**config.mk**
```make
export PLATFORM = ihp-sg13g2
export DESIGN_NAME = ram_arbiter_flat
export DESIGN_NICKNAME = d
export VERILOG_FILES = /design/src/rtl/ram_arbiter_if.sv /design/src/rtl/ram_arbiter.sv /design/src/flat_wrapper.sv
export SDC_FILE = /design/constraint.sdc
export NUM_CORES = 1
export LEC_CHECK = 0
export BUFFER_PORTS_ARGS = -buffer_cell sg13g2_buf_2
export CORE_ASPECT_RATIO = 1.4
export CORE_MARGIN = 20
export CORE_UTILIZATION = 40
export CTS_CLUSTER_SIZE = 4
export DETAILED_ROUTE_END_ITERATION = 16
export PLACE_DENSITY = 0.71
export SYNTH_ARGS = -nofsm -noshare
export SYNTH_HDL_FRONTEND = slang
export SYNTH_SLANG_ARGS = --single-unit
```
**constraint.sdc**
```tcl
create_clock -name i_clk -period 3.6 [get_ports i_clk]
set_input_delay 0.54 -clock i_clk [delete_from_list [all_inputs] [get_ports i_clk]]
set_output_delay 0.54 -clock i_clk [all_outputs]
set_load 0.03 [all_outputs]
```
**src/rtl/ram_arbiter_if.sv**
```systemverilog
// Signal bundle around ram_arbiter: CPU fetch port, host loader/debug port and RAM macro side.
// slave is the arbiter's view; master is the surrounding system (CPU, host, RAM).
interface ram_arbiter_if #(
    parameter int unsigned AW = 16,
    parameter int unsigned DW = 16
);
    logic          cpu_req;
    logic [AW-1:0] cpu_addr;
    logic          cpu_ack;
    logic [DW-1:0] cpu_rdata;

    logic          host_req;
    logic          host_we;
    logic [AW-1:0] host_addr;
    logic [DW-1:0] host_wdata;
    logic          host_ack;
    logic [DW-1:0] host_rdata;

    logic          ram_en;
    logic          ram_we;
    logic [AW-1:0] ram_addr;
    logic [DW-1:0] ram_wdata;
    logic [DW-1:0] ram_rdata;

    modport slave (
        input  cpu_req, cpu_addr,
        output cpu_ack, cpu_rdata,
        input  host_req, host_we, host_addr, host_wdata,
        output host_ack, host_rdata,
        output ram_en, ram_we, ram_addr, ram_wdata,
        input  ram_rdata
    );

    modport master (
        output cpu_req, cpu_addr,
        input  cpu_ack, cpu_rdata,
        output host_req, host_we, host_addr, host_wdata,
        input  host_ack, host_rdata,
        input  ram_en, ram_we, ram_addr, ram_wdata,
        output ram_rdata
    );
endinterface

```
**src/rtl/ram_arbiter.sv**
```systemverilog
// Shares the single-port program RAM between CPU fetch and host loader with a fixed issue/capture
// pipeline. Round-robin on ties by default; define RAM_ARB_HOST_PRIO_EN for fixed host priority.
module ram_arbiter #(
    parameter int unsigned AW = 16,
    parameter int unsigned DW = 16
) (
    input  logic         i_clk,
    input  logic         i_rst,
    ram_arbiter_if.slave io_bus
);

    typedef enum logic [1:0] {StIdle, StIssue, StCapture} state_e;
    typedef enum logic {OwnCpu, OwnHost} owner_e;

    state_e        r_state, w_state_nxt;
    owner_e        r_owner, w_owner_nxt;
    logic          r_write, w_write_nxt;
    logic          r_ram_en, w_ram_en_nxt;
    logic          r_ram_we, w_ram_we_nxt;
    logic [AW-1:0] r_ram_addr, w_ram_addr_nxt;
    logic [DW-1:0] r_ram_wdata, w_ram_wdata_nxt;
    logic          r_cpu_ack, w_cpu_ack_nxt;
    logic          r_host_ack, w_host_ack_nxt;
    logic [DW-1:0] r_cpu_rdata, w_cpu_rdata_nxt;
    logic [DW-1:0] r_host_rdata, w_host_rdata_nxt;

    logic w_cpu_elig;
    logic w_host_elig;
    logic w_grant_any;
    logic w_grant_host;

    // A requester still holding req in its own ack cycle is not a new request yet.
    assign w_cpu_elig  = io_bus.cpu_req & ~r_cpu_ack;
    assign w_host_elig = io_bus.host_req & ~r_host_ack;
    assign w_grant_any = w_cpu_elig | w_host_elig;

`ifdef RAM_ARB_HOST_PRIO_EN
    assign w_grant_host = w_host_elig;
`else
    owner_e r_last_grant;

    assign w_grant_host = w_host_elig & (~w_cpu_elig | (r_last_grant == OwnCpu));

    always_ff @(posedge i_clk or posedge i_rst) begin
        if (i_rst) begin
            r_last_grant <= OwnHost;
        end else if ((r_state == StIdle) && w_grant_any) begin
            r_last_grant <= w_owner_nxt;
        end
    end
`endif

    always_ff @(posedge i_clk or posedge i_rst) begin
        if (i_rst) begin
            r_state <= StIdle;
        end else begin
            r_state <= w_state_nxt;
        end
    end

    always_comb begin
        w_state_nxt      = r_state;
        w_owner_nxt      = r_owner;
        w_write_nxt      = r_write;
        w_ram_en_nxt     = 1'b0;
        w_ram_we_nxt     = 1'b0;
        w_ram_addr_nxt   = r_ram_addr;
        w_ram_wdata_nxt  = r_ram_wdata;
        w_cpu_ack_nxt    = 1'b0;
        w_host_ack_nxt   = 1'b0;
        w_cpu_rdata_nxt  = r_cpu_rdata;
        w_host_rdata_nxt = r_host_rdata;

        unique case (r_state)
            StIdle: begin
                if (w_grant_any) begin
                    w_state_nxt  = StIssue;
                    w_ram_en_nxt = 1'b1;
                    if (w_grant_host) begin
                        w_owner_nxt     = OwnHost;
                        w_write_nxt     = io_bus.host_we;
                        w_ram_we_nxt    = io_bus.host_we;
                        w_ram_addr_nxt  = io_bus.host_addr;
                        w_ram_wdata_nxt = io_bus.host_wdata;
                    end else begin
                        w_owner_nxt    = OwnCpu;
                        w_write_nxt    = 1'b0;
                        w_ram_addr_nxt = io_bus.cpu_addr;
                    end
                end
            end
            StIssue: begin
                w_state_nxt = StCapture;
            end
            StCapture: begin
                w_state_nxt = StIdle;
                if (r_owner == OwnHost) begin
                    w_host_ack_nxt = 1'b1;
                    if (!r_write) begin
                        w_host_rdata_nxt = io_bus.ram_rdata;
                    end
                end else begin
                    w_cpu_ack_nxt   = 1'b1;
                    w_cpu_rdata_nxt = io_bus.ram_rdata;
                end
            end
            default: begin
                w_state_nxt = StIdle;
            end
        endcase
    end

    always_ff @(posedge i_clk or posedge i_rst) begin
        if (i_rst) begin
            r_owner      <= OwnCpu;
            r_write      <= 1'b0;
            r_ram_en     <= 1'b0;
            r_ram_we     <= 1'b0;
            r_ram_addr   <= '0;
            r_ram_wdata  <= '0;
            r_cpu_ack    <= 1'b0;
            r_host_ack   <= 1'b0;
            r_cpu_rdata  <= '0;
            r_host_rdata <= '0;
        end else begin
            r_owner      <= w_owner_nxt;
            r_write      <= w_write_nxt;
            r_ram_en     <= w_ram_en_nxt;
            r_ram_we     <= w_ram_we_nxt;
            r_ram_addr   <= w_ram_addr_nxt;
            r_ram_wdata  <= w_ram_wdata_nxt;
            r_cpu_ack    <= w_cpu_ack_nxt;
            r_host_ack   <= w_host_ack_nxt;
            r_cpu_rdata  <= w_cpu_rdata_nxt;
            r_host_rdata <= w_host_rdata_nxt;
        end
    end

    assign io_bus.ram_en     = r_ram_en;
    assign io_bus.ram_we     = r_ram_we;
    assign io_bus.ram_addr   = r_ram_addr;
    assign io_bus.ram_wdata  = r_ram_wdata;
    assign io_bus.cpu_ack    = r_cpu_ack;
    assign io_bus.cpu_rdata  = r_cpu_rdata;
    assign io_bus.host_ack   = r_host_ack;
    assign io_bus.host_rdata = r_host_rdata;

endmodule
```
**src/flat_wrapper.sv**
```systemverilog
// flat-port wrapper written by rule: the top's interface ports become plain ports
module ram_arbiter_flat 
#(
    parameter int unsigned AW = 16,
    parameter int unsigned DW = 16
)
  (i_clk, i_rst, io_bus_cpu_req, io_bus_cpu_addr, io_bus_cpu_ack, io_bus_cpu_rdata, io_bus_host_req, io_bus_host_we, io_bus_host_addr, io_bus_host_wdata, io_bus_host_ack, io_bus_host_rdata, io_bus_ram_en, io_bus_ram_we, io_bus_ram_addr, io_bus_ram_wdata, io_bus_ram_rdata);
  ram_arbiter_if #(.AW(AW), .DW(DW)) io_bus_i ();
  input  logic i_clk;
  input  logic i_rst;
  input wire logic [$bits(io_bus_i.cpu_req)-1:0] io_bus_cpu_req;
  input wire logic [$bits(io_bus_i.cpu_addr)-1:0] io_bus_cpu_addr;
  output wire logic [$bits(io_bus_i.cpu_ack)-1:0] io_bus_cpu_ack;
  output wire logic [$bits(io_bus_i.cpu_rdata)-1:0] io_bus_cpu_rdata;
  input wire logic [$bits(io_bus_i.host_req)-1:0] io_bus_host_req;
  input wire logic [$bits(io_bus_i.host_we)-1:0] io_bus_host_we;
  input wire logic [$bits(io_bus_i.host_addr)-1:0] io_bus_host_addr;
  input wire logic [$bits(io_bus_i.host_wdata)-1:0] io_bus_host_wdata;
  output wire logic [$bits(io_bus_i.host_ack)-1:0] io_bus_host_ack;
  output wire logic [$bits(io_bus_i.host_rdata)-1:0] io_bus_host_rdata;
  output wire logic [$bits(io_bus_i.ram_en)-1:0] io_bus_ram_en;
  output wire logic [$bits(io_bus_i.ram_we)-1:0] io_bus_ram_we;
  output wire logic [$bits(io_bus_i.ram_addr)-1:0] io_bus_ram_addr;
  output wire logic [$bits(io_bus_i.ram_wdata)-1:0] io_bus_ram_wdata;
  input wire logic [$bits(io_bus_i.ram_rdata)-1:0] io_bus_ram_rdata;
  assign io_bus_i.cpu_req = io_bus_cpu_req;
  assign io_bus_i.cpu_addr = io_bus_cpu_addr;
  assign io_bus_cpu_ack = io_bus_i.cpu_ack;
  assign io_bus_cpu_rdata = io_bus_i.cpu_rdata;
  assign io_bus_i.host_req = io_bus_host_req;
  assign io_bus_i.host_we = io_bus_host_we;
  assign io_bus_i.host_addr = io_bus_host_addr;
  assign io_bus_i.host_wdata = io_bus_host_wdata;
  assign io_bus_host_ack = io_bus_i.host_ack;
  assign io_bus_host_rdata = io_bus_i.host_rdata;
  assign io_bus_ram_en = io_bus_i.ram_en;
  assign io_bus_ram_we = io_bus_i.ram_we;
  assign io_bus_ram_addr = io_bus_i.ram_addr;
  assign io_bus_ram_wdata = io_bus_i.ram_wdata;
  assign io_bus_i.ram_rdata = io_bus_ram_rdata;
  ram_arbiter #(.AW(AW), .DW(DW)) u_core (.i_clk(i_clk), .i_rst(i_rst), .io_bus(io_bus_i));
endmodule
```
==> key figures, run 1 <==
Synthesis
  – Synth warn: 1
  – Syn Area/Cell: between 20 and 30 sq um
  – Post-synth top area cell: dfrbpq_1
  – Post-synth cell types: 17
  – Mapped cell area: about 5400 sq um
  – Net Count, Synth: 254
  – Seq cells post-synth: 73
  – Post-Syn Instances: 185
  – Top post-synthesis cells by area: dfrbpq_1 (66%), mux2_1 (25%), mux2_2 (2.6%)
  – Yosys top cell area share: approximately 66%
  – Register area share after synthesis: ~66%

Die
  – Die W: about 140 um
  – Rows: 35
  – IO Count: ~140
  – Initial Util: 41.7%
  – Core ar.: 13000 sq um
  – Die area: 24500 sq um
  – Die Y: 178 um
  – Tap cells: 0

Finish
  – Finished Cell Area: 7060 sq um
  – Area growth syn-to-layout: 30.6%
  – Share of cells above drive strength 1: 45.7%
  – Post-route core utilization: roughly 54%
  – Count of non-filler cells in the finished layout: 357
  – Most common cell after layout, fill and taps aside: buf_2
  – Final nets: 421
  – Most frequent cells in the layout: buf_2 (136), mux2_1 (73), dfrbpq_1 (73), buf_1 (21), buf_8 (16)
  – Antenna Cells: 0

CTS
  – Hold Buf Count CTS: 0
  – Reg clk slew, reported paths: 30 ps
  – Post-CTS Setup Inserts: 0
  – CTS tree: done
  – Skew-Pair Late Insertion Delay: 330 ps
  – Max clock buf depth: 2
  – # H-tree levels: 4
  – CTS Buf Count: 17
  – Post-CTS resize count: 0
  – Clock Root Buffer: buf_4
  – # clock sinks: 73

Place
  – IO buf count: 136
  – DP Area: about 6600 sq um
  – Placer Congestion: 0.576
  – Dpl cells: 333
  – DP HPWL: 9150 um

Global route
  – First-pass GRT wire length: between 15000 and 20000 um
  – GRT overflow: 0
  – All-Layer GR Usage: 6.40%
  – Largest net degree at the start of global routing: 17
  – Number of global-route vias before repair: 2172
  – Initial antenna violation count: 0

Timing
  – Slew @ Worst Pin: between 300 and 400 ps
  – RSZ-0062 raised after global routing: no
  – Max transition margin: 85.9%
  – Max-fanout violation count: 1
  – Clock skew: between 1.5 and 2 ps
  – Highest Clock Rate: 663 MHz
  – Max Slew Vio Count: 0
  – Tcrit/Tclk final: 41.9%
  – Post-layout minimum cycle time: between 1500 and 2000 ps
  – Final hold viol count: 0
  – Setup_tns: 0 ps
  – Hold slack: between 200 and 300 ps
  – Final setup fails: 0

Worst setup path
  – WP data required: 3810 ps
  – Startpoint Class: input pin
  – Reg2reg start: u_core.io_bus.cpu_ack
  – CP arrival: 1720 ps
  – R2R depth: 6
  – Setup CP Type: input pin to flip-flop
  – Worst Path Max Fanout: 8
  – CP Capture Type: flip-flop
  – CP startpoint: io_bus_cpu_req

Route
  – Wire length per cell: 31.3 um
  – DR pass1 iterations: 4
  – DRC viols: 0
  – Vias: 1886
  – Routed WL: roughly 11000 um
  – Post-route ant nets: 0
  – Vias per std cell: 5.28
  – Initial DRC count: 60

Pwr
  – Clk pwr share: 15.5%
  – Power per cell area: between 400 and 500 nW/um^2
  – Logic gate share of total power: 33.8%
  – Internal: 0.00255 W
  – Switching Share: 27.4%
  – VDD IR max: 3.95 mV
  – Leak: 419 nW
  – P_sw: 0.000962 W
  – Flop pwr share: 50.7%

Worst hold path
  – Worst hold path type: flip-flop to flip-flop
  – Hold path startpoint: u_core.r_state[1]
  – Hold Path Cell Cnt: 1

Status
  – Failing checks: fanout limit
  – Status: complete, but fails checks

Flow run
  – Max_cap viols: 0
[worst max-delay path, cell delays in order]
cell and delay [ps]:
buf_2 60, nand2b_1 50, o21ai_1 300, buf_1 290, nor2b_2 90, buf_1 200, mux2_1 180
[Yosys cell counts]
cell	number
a21o_1	1
a21oi_1	1
and2_1	1
buf_2	1
buf_4	4
buf_8	4
dfrbpq_1	73
inv_1	4
inv_4	1
mux2_1	73
mux2_2	7
nand2_1	1
nand2b_1	2
nor2_1	2
nor2b_1	5
nor2b_2	2
o21ai_1	3
[logic make-up (layout without fill, tap and decap cells)]
family	count (synthesis)	in the layout	synth area share (%)
compound gates	5	5	0.907
mux	80	80	27.1
simple gates	13	13	2.22
flops	73	73	66.2
buf+inv	14	186	3.59
[final timing paths]
check | to | slack [ps]
setup reg to reg | u_core.io_bus.ram_wdata[15] | 2110
min in group asynchronous | u_core.io_bus.ram_wdata[8] | 640
max in group asynchronous | u_core.io_bus.ram_wdata[15] | 2400
setup / recovery | u_core.io_bus.ram_wdata[15] | 2090
hold reg to reg | u_core.r_state[1] | 260
hold / removal | u_core.r_state[1] | 260
[power by group through the flow]
stage                     Sequential, W  Clock (W)  Combinational (W)
after global placement          0.00179          0            0.00120
after global routing            0.00181   0.000591            0.00127
final                           0.00178   0.000545            0.00119
after detailed placement        0.00179          0            0.00121
after floorplan                 0.00211          0           0.000503
after CTS                       0.00179   0.000559            0.00121
[flip-flops by register name, summed over array words and instances (netlist names)]
signal / count
u_core.r_state: 2
u_core.io_bus.ram_en: 1
u_core.io_bus.host_ack: 1
u_core.r_last_grant: 1
u_core.io_bus.ram_wdata: 16
u_core.io_bus.host_rdata: 16
u_core.r_owner: 1
u_core.io_bus.cpu_ack: 1
u_core.io_bus.ram_addr: 16
u_core.r_write: 1
u_core.io_bus.ram_we: 1
u_core.io_bus.cpu_rdata: 16
[stage by stage]
| step | setup WS [ps] | total power [W] |
|---|---|---|
| detailed placement | 1750 | 0.00300 |
| CTS | 2100 | 0.00356 |
| global route | 1960 | 0.00368 |
| floorplan | 1580 | 0.00261 |
| finish | 2090 | 0.00352 |
| global placement | 1800 | 0.00299 |
[per-layer routing]
metal | wire [um] | vias to the layer above | part of all wire, % | global-route usage [%]
Metal2 | 6450 | 831 | 58 | 17.3
Metal3 | 4680 | 6 | 42 | 9.37
Metal5 | 0 | - | 0 | 0
Metal1 | - | 1049 | - | -
Metal4 | 42 | 0 | 0.38 | 0
[cell type report]
cell class / instances / area, sq um
Multi-Input combinational cell: 98 / 1630
Sequential cell: 73 / 3580
Fill cell: 697 / 5900
Timing Repair Buffer: 157 / 1390
Clock buffer: 17 / 392
Clock inverter: 7 / 38.1
Inverter: 5 / 32.7
Note: power is estimated with default switching activity, not from simulation.
==> run 2, diff against run 1 <==
Settings changed: ABC_AREA set to 1, PLACE_DENSITY 0.71 to 0.7.
Clock period 3.6 ns to 1.55 ns, I/O delays scaled along.
==> run 2 against run 1 <==
The run still ends with fanout limit unresolved. Sequential share of layout area shrank 3.1 points. Critical endpoint is now u_core.r_owner. Die area grew 4.9%. Register-to-register slack lost 1600 ps. Via count grew 48%. Combinational power grew 110%. Largest cell class unchanged. Cell count grew 51%. Total power grew 130%. Clock power grew 140%.
==> key figures, run 2 <==
Status
  – Status: complete, but fails checks
  – Failing checks: fanout limit

Global route
  – GRT overflow: 0
  – Initial antenna violation count: 0
  – All-Layer GR Usage: 7.14%
  – First-pass GRT wire length: 20100 um
  – Largest net degree at the start of global routing: 17
  – Number of global-route vias before repair: slightly below 3000

Pwr
  – Leak: 432 nW
  – Power per cell area: 1050 nW/um^2
  – VDD IR max: between 20 and 25 mV

Worst setup path
  – Reg-to-Reg End: u_core.r_owner
  – Crit path cell chain: inv_1 -> nand2_1 -> a21oi_2 -> inv_2 -> buf_1 -> a21o_1
  – R2R depth: 6
  – Worst Path Max Fanout: 8
  – WP data required: between 1500 and 2000 ps
  – Startpoint Class: flip-flop
  – Max incr delay on CP: 190 ps
  – CP arrival: 1290 ps
  – Reg2reg setup slack: 480 ps
  – CP Capture Type: flip-flop
  – Setup CP Type: flip-flop to flip-flop
  – CP startpoint: u_core.r_state[1]
  – Reg2reg start: u_core.r_state[1]
  – Last element of the critical path: u_core.r_owner
  – Crit-path slowest cell: a21oi_2

Timing
  – Tcrit/Tclk final: 69.3%
  – Max transition margin: roughly nine tenths
  – Clock skew: 4.86 ps
  – RSZ-0062 raised after global routing: no
  – Worst Setup Slack, final: about 480 ps
  – Slew @ Worst Pin: 256 ps
  – Max Slew Vio Count: 0
  – Final hold viol count: 0
  – Highest Clock Rate: approximately 930 MHz
  – Final setup fails: 0
  – Setup_tns: 0 ps
  – Post-layout minimum cycle time: 1070 ps
  – Max-fanout violation count: 1

CTS
  – Skew-Pair Late Insertion Delay: 330 ps
  – Post-CTS Setup Inserts: 0
  – # H-tree levels: 4
  – Max clock buf depth: 2
  – Reg clk slew, reported paths: 30 ps
  – # clock sinks: 73
  – CTS tree: done
  – Hold Buf Count CTS: 0
  – Post-CTS resize count: 0
  – CTS Buf Count: 17
  – Clock Root Buffer: buf_4

Route
  – Metal3 wire length: 5600 um
  – Vias per std cell: about 5.2
  – DR pass1 iterations: 4
  – Vias: 2789
  – Routed WL: 13000 um
  – WL Metal4: between 100 and 150 um
  – DRC viols: 0
  – Initial DRC count: 94
  – Metal2 wire length: 7290 um
  – Wire length per cell: about 24 um
  – Highest Signal Layer: Metal4
  – Post-route ant nets: 0

Die
  – Initial Util: 41.8%
  – Die W: 141 um
  – Die area: 25700 sq um
  – Rows: 36
  – Core ar.: 13800 sq um
  – IO Count: 137
  – Tap cells: 0
  – Die Y: 182 um

Finish
  – Fill cell count: 807
  – Most frequent cells in the layout: buf_2 (137), nand2_1 (101), inv_1 (79), dfrbpq_1 (73), o21ai_1 (49)
  – Final nets: between 600 and 700
  – Area growth syn-to-layout: 30.5%
  – Most common cell after layout, fill and taps aside: buf_2
  – Antenna Cells: 0
  – Share of cells above drive strength 1: 29.6%

Synthesis
  – Synth warn: 1
  – Top post-synthesis cells by area: dfrbpq_1 (62%), nand2_1 (13%), o21ai_1 (7.7%)
  – Post-Syn Instances: around 360
  – Most common library cells after synthesis: nand2_1 (101), dfrbpq_1 (73), inv_1 (73), o21ai_1 (49), nand3_1 (33)
  – Post-synth top area cell: dfrbpq_1
  – Most common flop cell mapped by yosys: dfrbpq_1
  – Cell with the most instances after synthesis: nand2_1
  – Seq cells post-synth: 73
  – Yosys top cell area share: between 60% and 70%
  – Post-synth cell types: 19
  – Syn Area/Cell: roughly 16 sq um
  – Mapped cell area: 5760 sq um
  – Net Count, Synth: 426
  – Register area share after synthesis: 62.1%

Place
  – Dpl ws: 387 ps
  – Placer Congestion: around 0.57
  – IO buf count: 136
  – DP HPWL: around 11000 um

Worst hold path
  – Worst hold path type: input pin to flip-flop
  – Hold Path Cell Cnt: 3

Flow run
  – Max_cap viols: 0
[run 2: worst max-delay path, delay by kind of cell (launching register included)]
kind | cells | cell delay [ps]
and+or+nand+nor | 1 | 120
DFF | 1 | 180
AOI/OAI and AO/OA | 2 | 330
buffers and inverters | 3 | 350
[run 2: final cells by class]
| type | instances | area [sq um] | share of cell area, % |
|---|---|---|---|
| clock buffers | 17 | 392 | 5.21 |
| clock inverters | 7 | 38.1 | 0.507 |
| inverters | 74 | 406 | 5.40 |
| multi-input cells | 194 | 1590 | 21.1 |
| flip-flops and latches | 73 | 3580 | 47.6 |
| repair buffers | 175 | 1520 | 20.2 |
[run 2: cell families after synthesis]
| family | Yosys count | share of synthesized area (%) |
|---|---|---|
| AO/OA/AOI/OAI | 53 | 8.50 |
| AND/OR/NAND/NOR | 141 | 19.1 |
| flip-flops | 73 | 62.1 |
| buffers and inverters | 90 | 10.4 |
[run 2: worst min path at each step]
stage / startpoint / to
detailed placement: u_core.r_state[1] / u_core.r_state[1]
floorplan: u_core.r_state[1] / u_core.r_state[1]
global route: io_bus_host_wdata[8] / u_core.io_bus.ram_wdata[8]
global placement: u_core.r_state[1] / u_core.r_state[1]
finish: io_bus_host_wdata[0] / u_core.io_bus.ram_wdata[0]
CTS: io_bus_host_wdata[10] / u_core.io_bus.ram_wdata[10]
[run 2: through the flow]
| step | utilization (%) | hold WS, ps | cell area, sq um | instances | total power, W |
|---|---|---|---|---|---|
| after floorplan | - | 231 | 5760 | 357 | 0.00570 |
| after global placement | 51.4 | 243 | 7090 | 516 | 0.00665 |
| after detailed placement | 51.4 | 242 | 7090 | 516 | 0.00671 |
| after CTS | 54.6 | 46.9 | 7520 | 540 | 0.00801 |
| after global routing | 54.6 | 36.7 | 7520 | 540 | 0.00835 |
| final | 54.6 | 63.5 | 7520 | 540 | 0.00793 |
[run 2: metal layers]
layer   track usage (%)  vias to the layer above
Metal5                0                        -
Metal4                0                        0
Metal3             11.1                       33
Metal2             18.3                     1246
Metal1                -                     1510
[run 2: power by group]
group / total [W] / switching [W] / internal [W]
combinational: 0.00255 / 0.00169 / 0.000867
clock: 0.00129 / 0.000502 / 0.000790
sequential: 0.00408 / 0.000281 / 0.00380
total: 0.00793 / 0.00247 / 0.00545
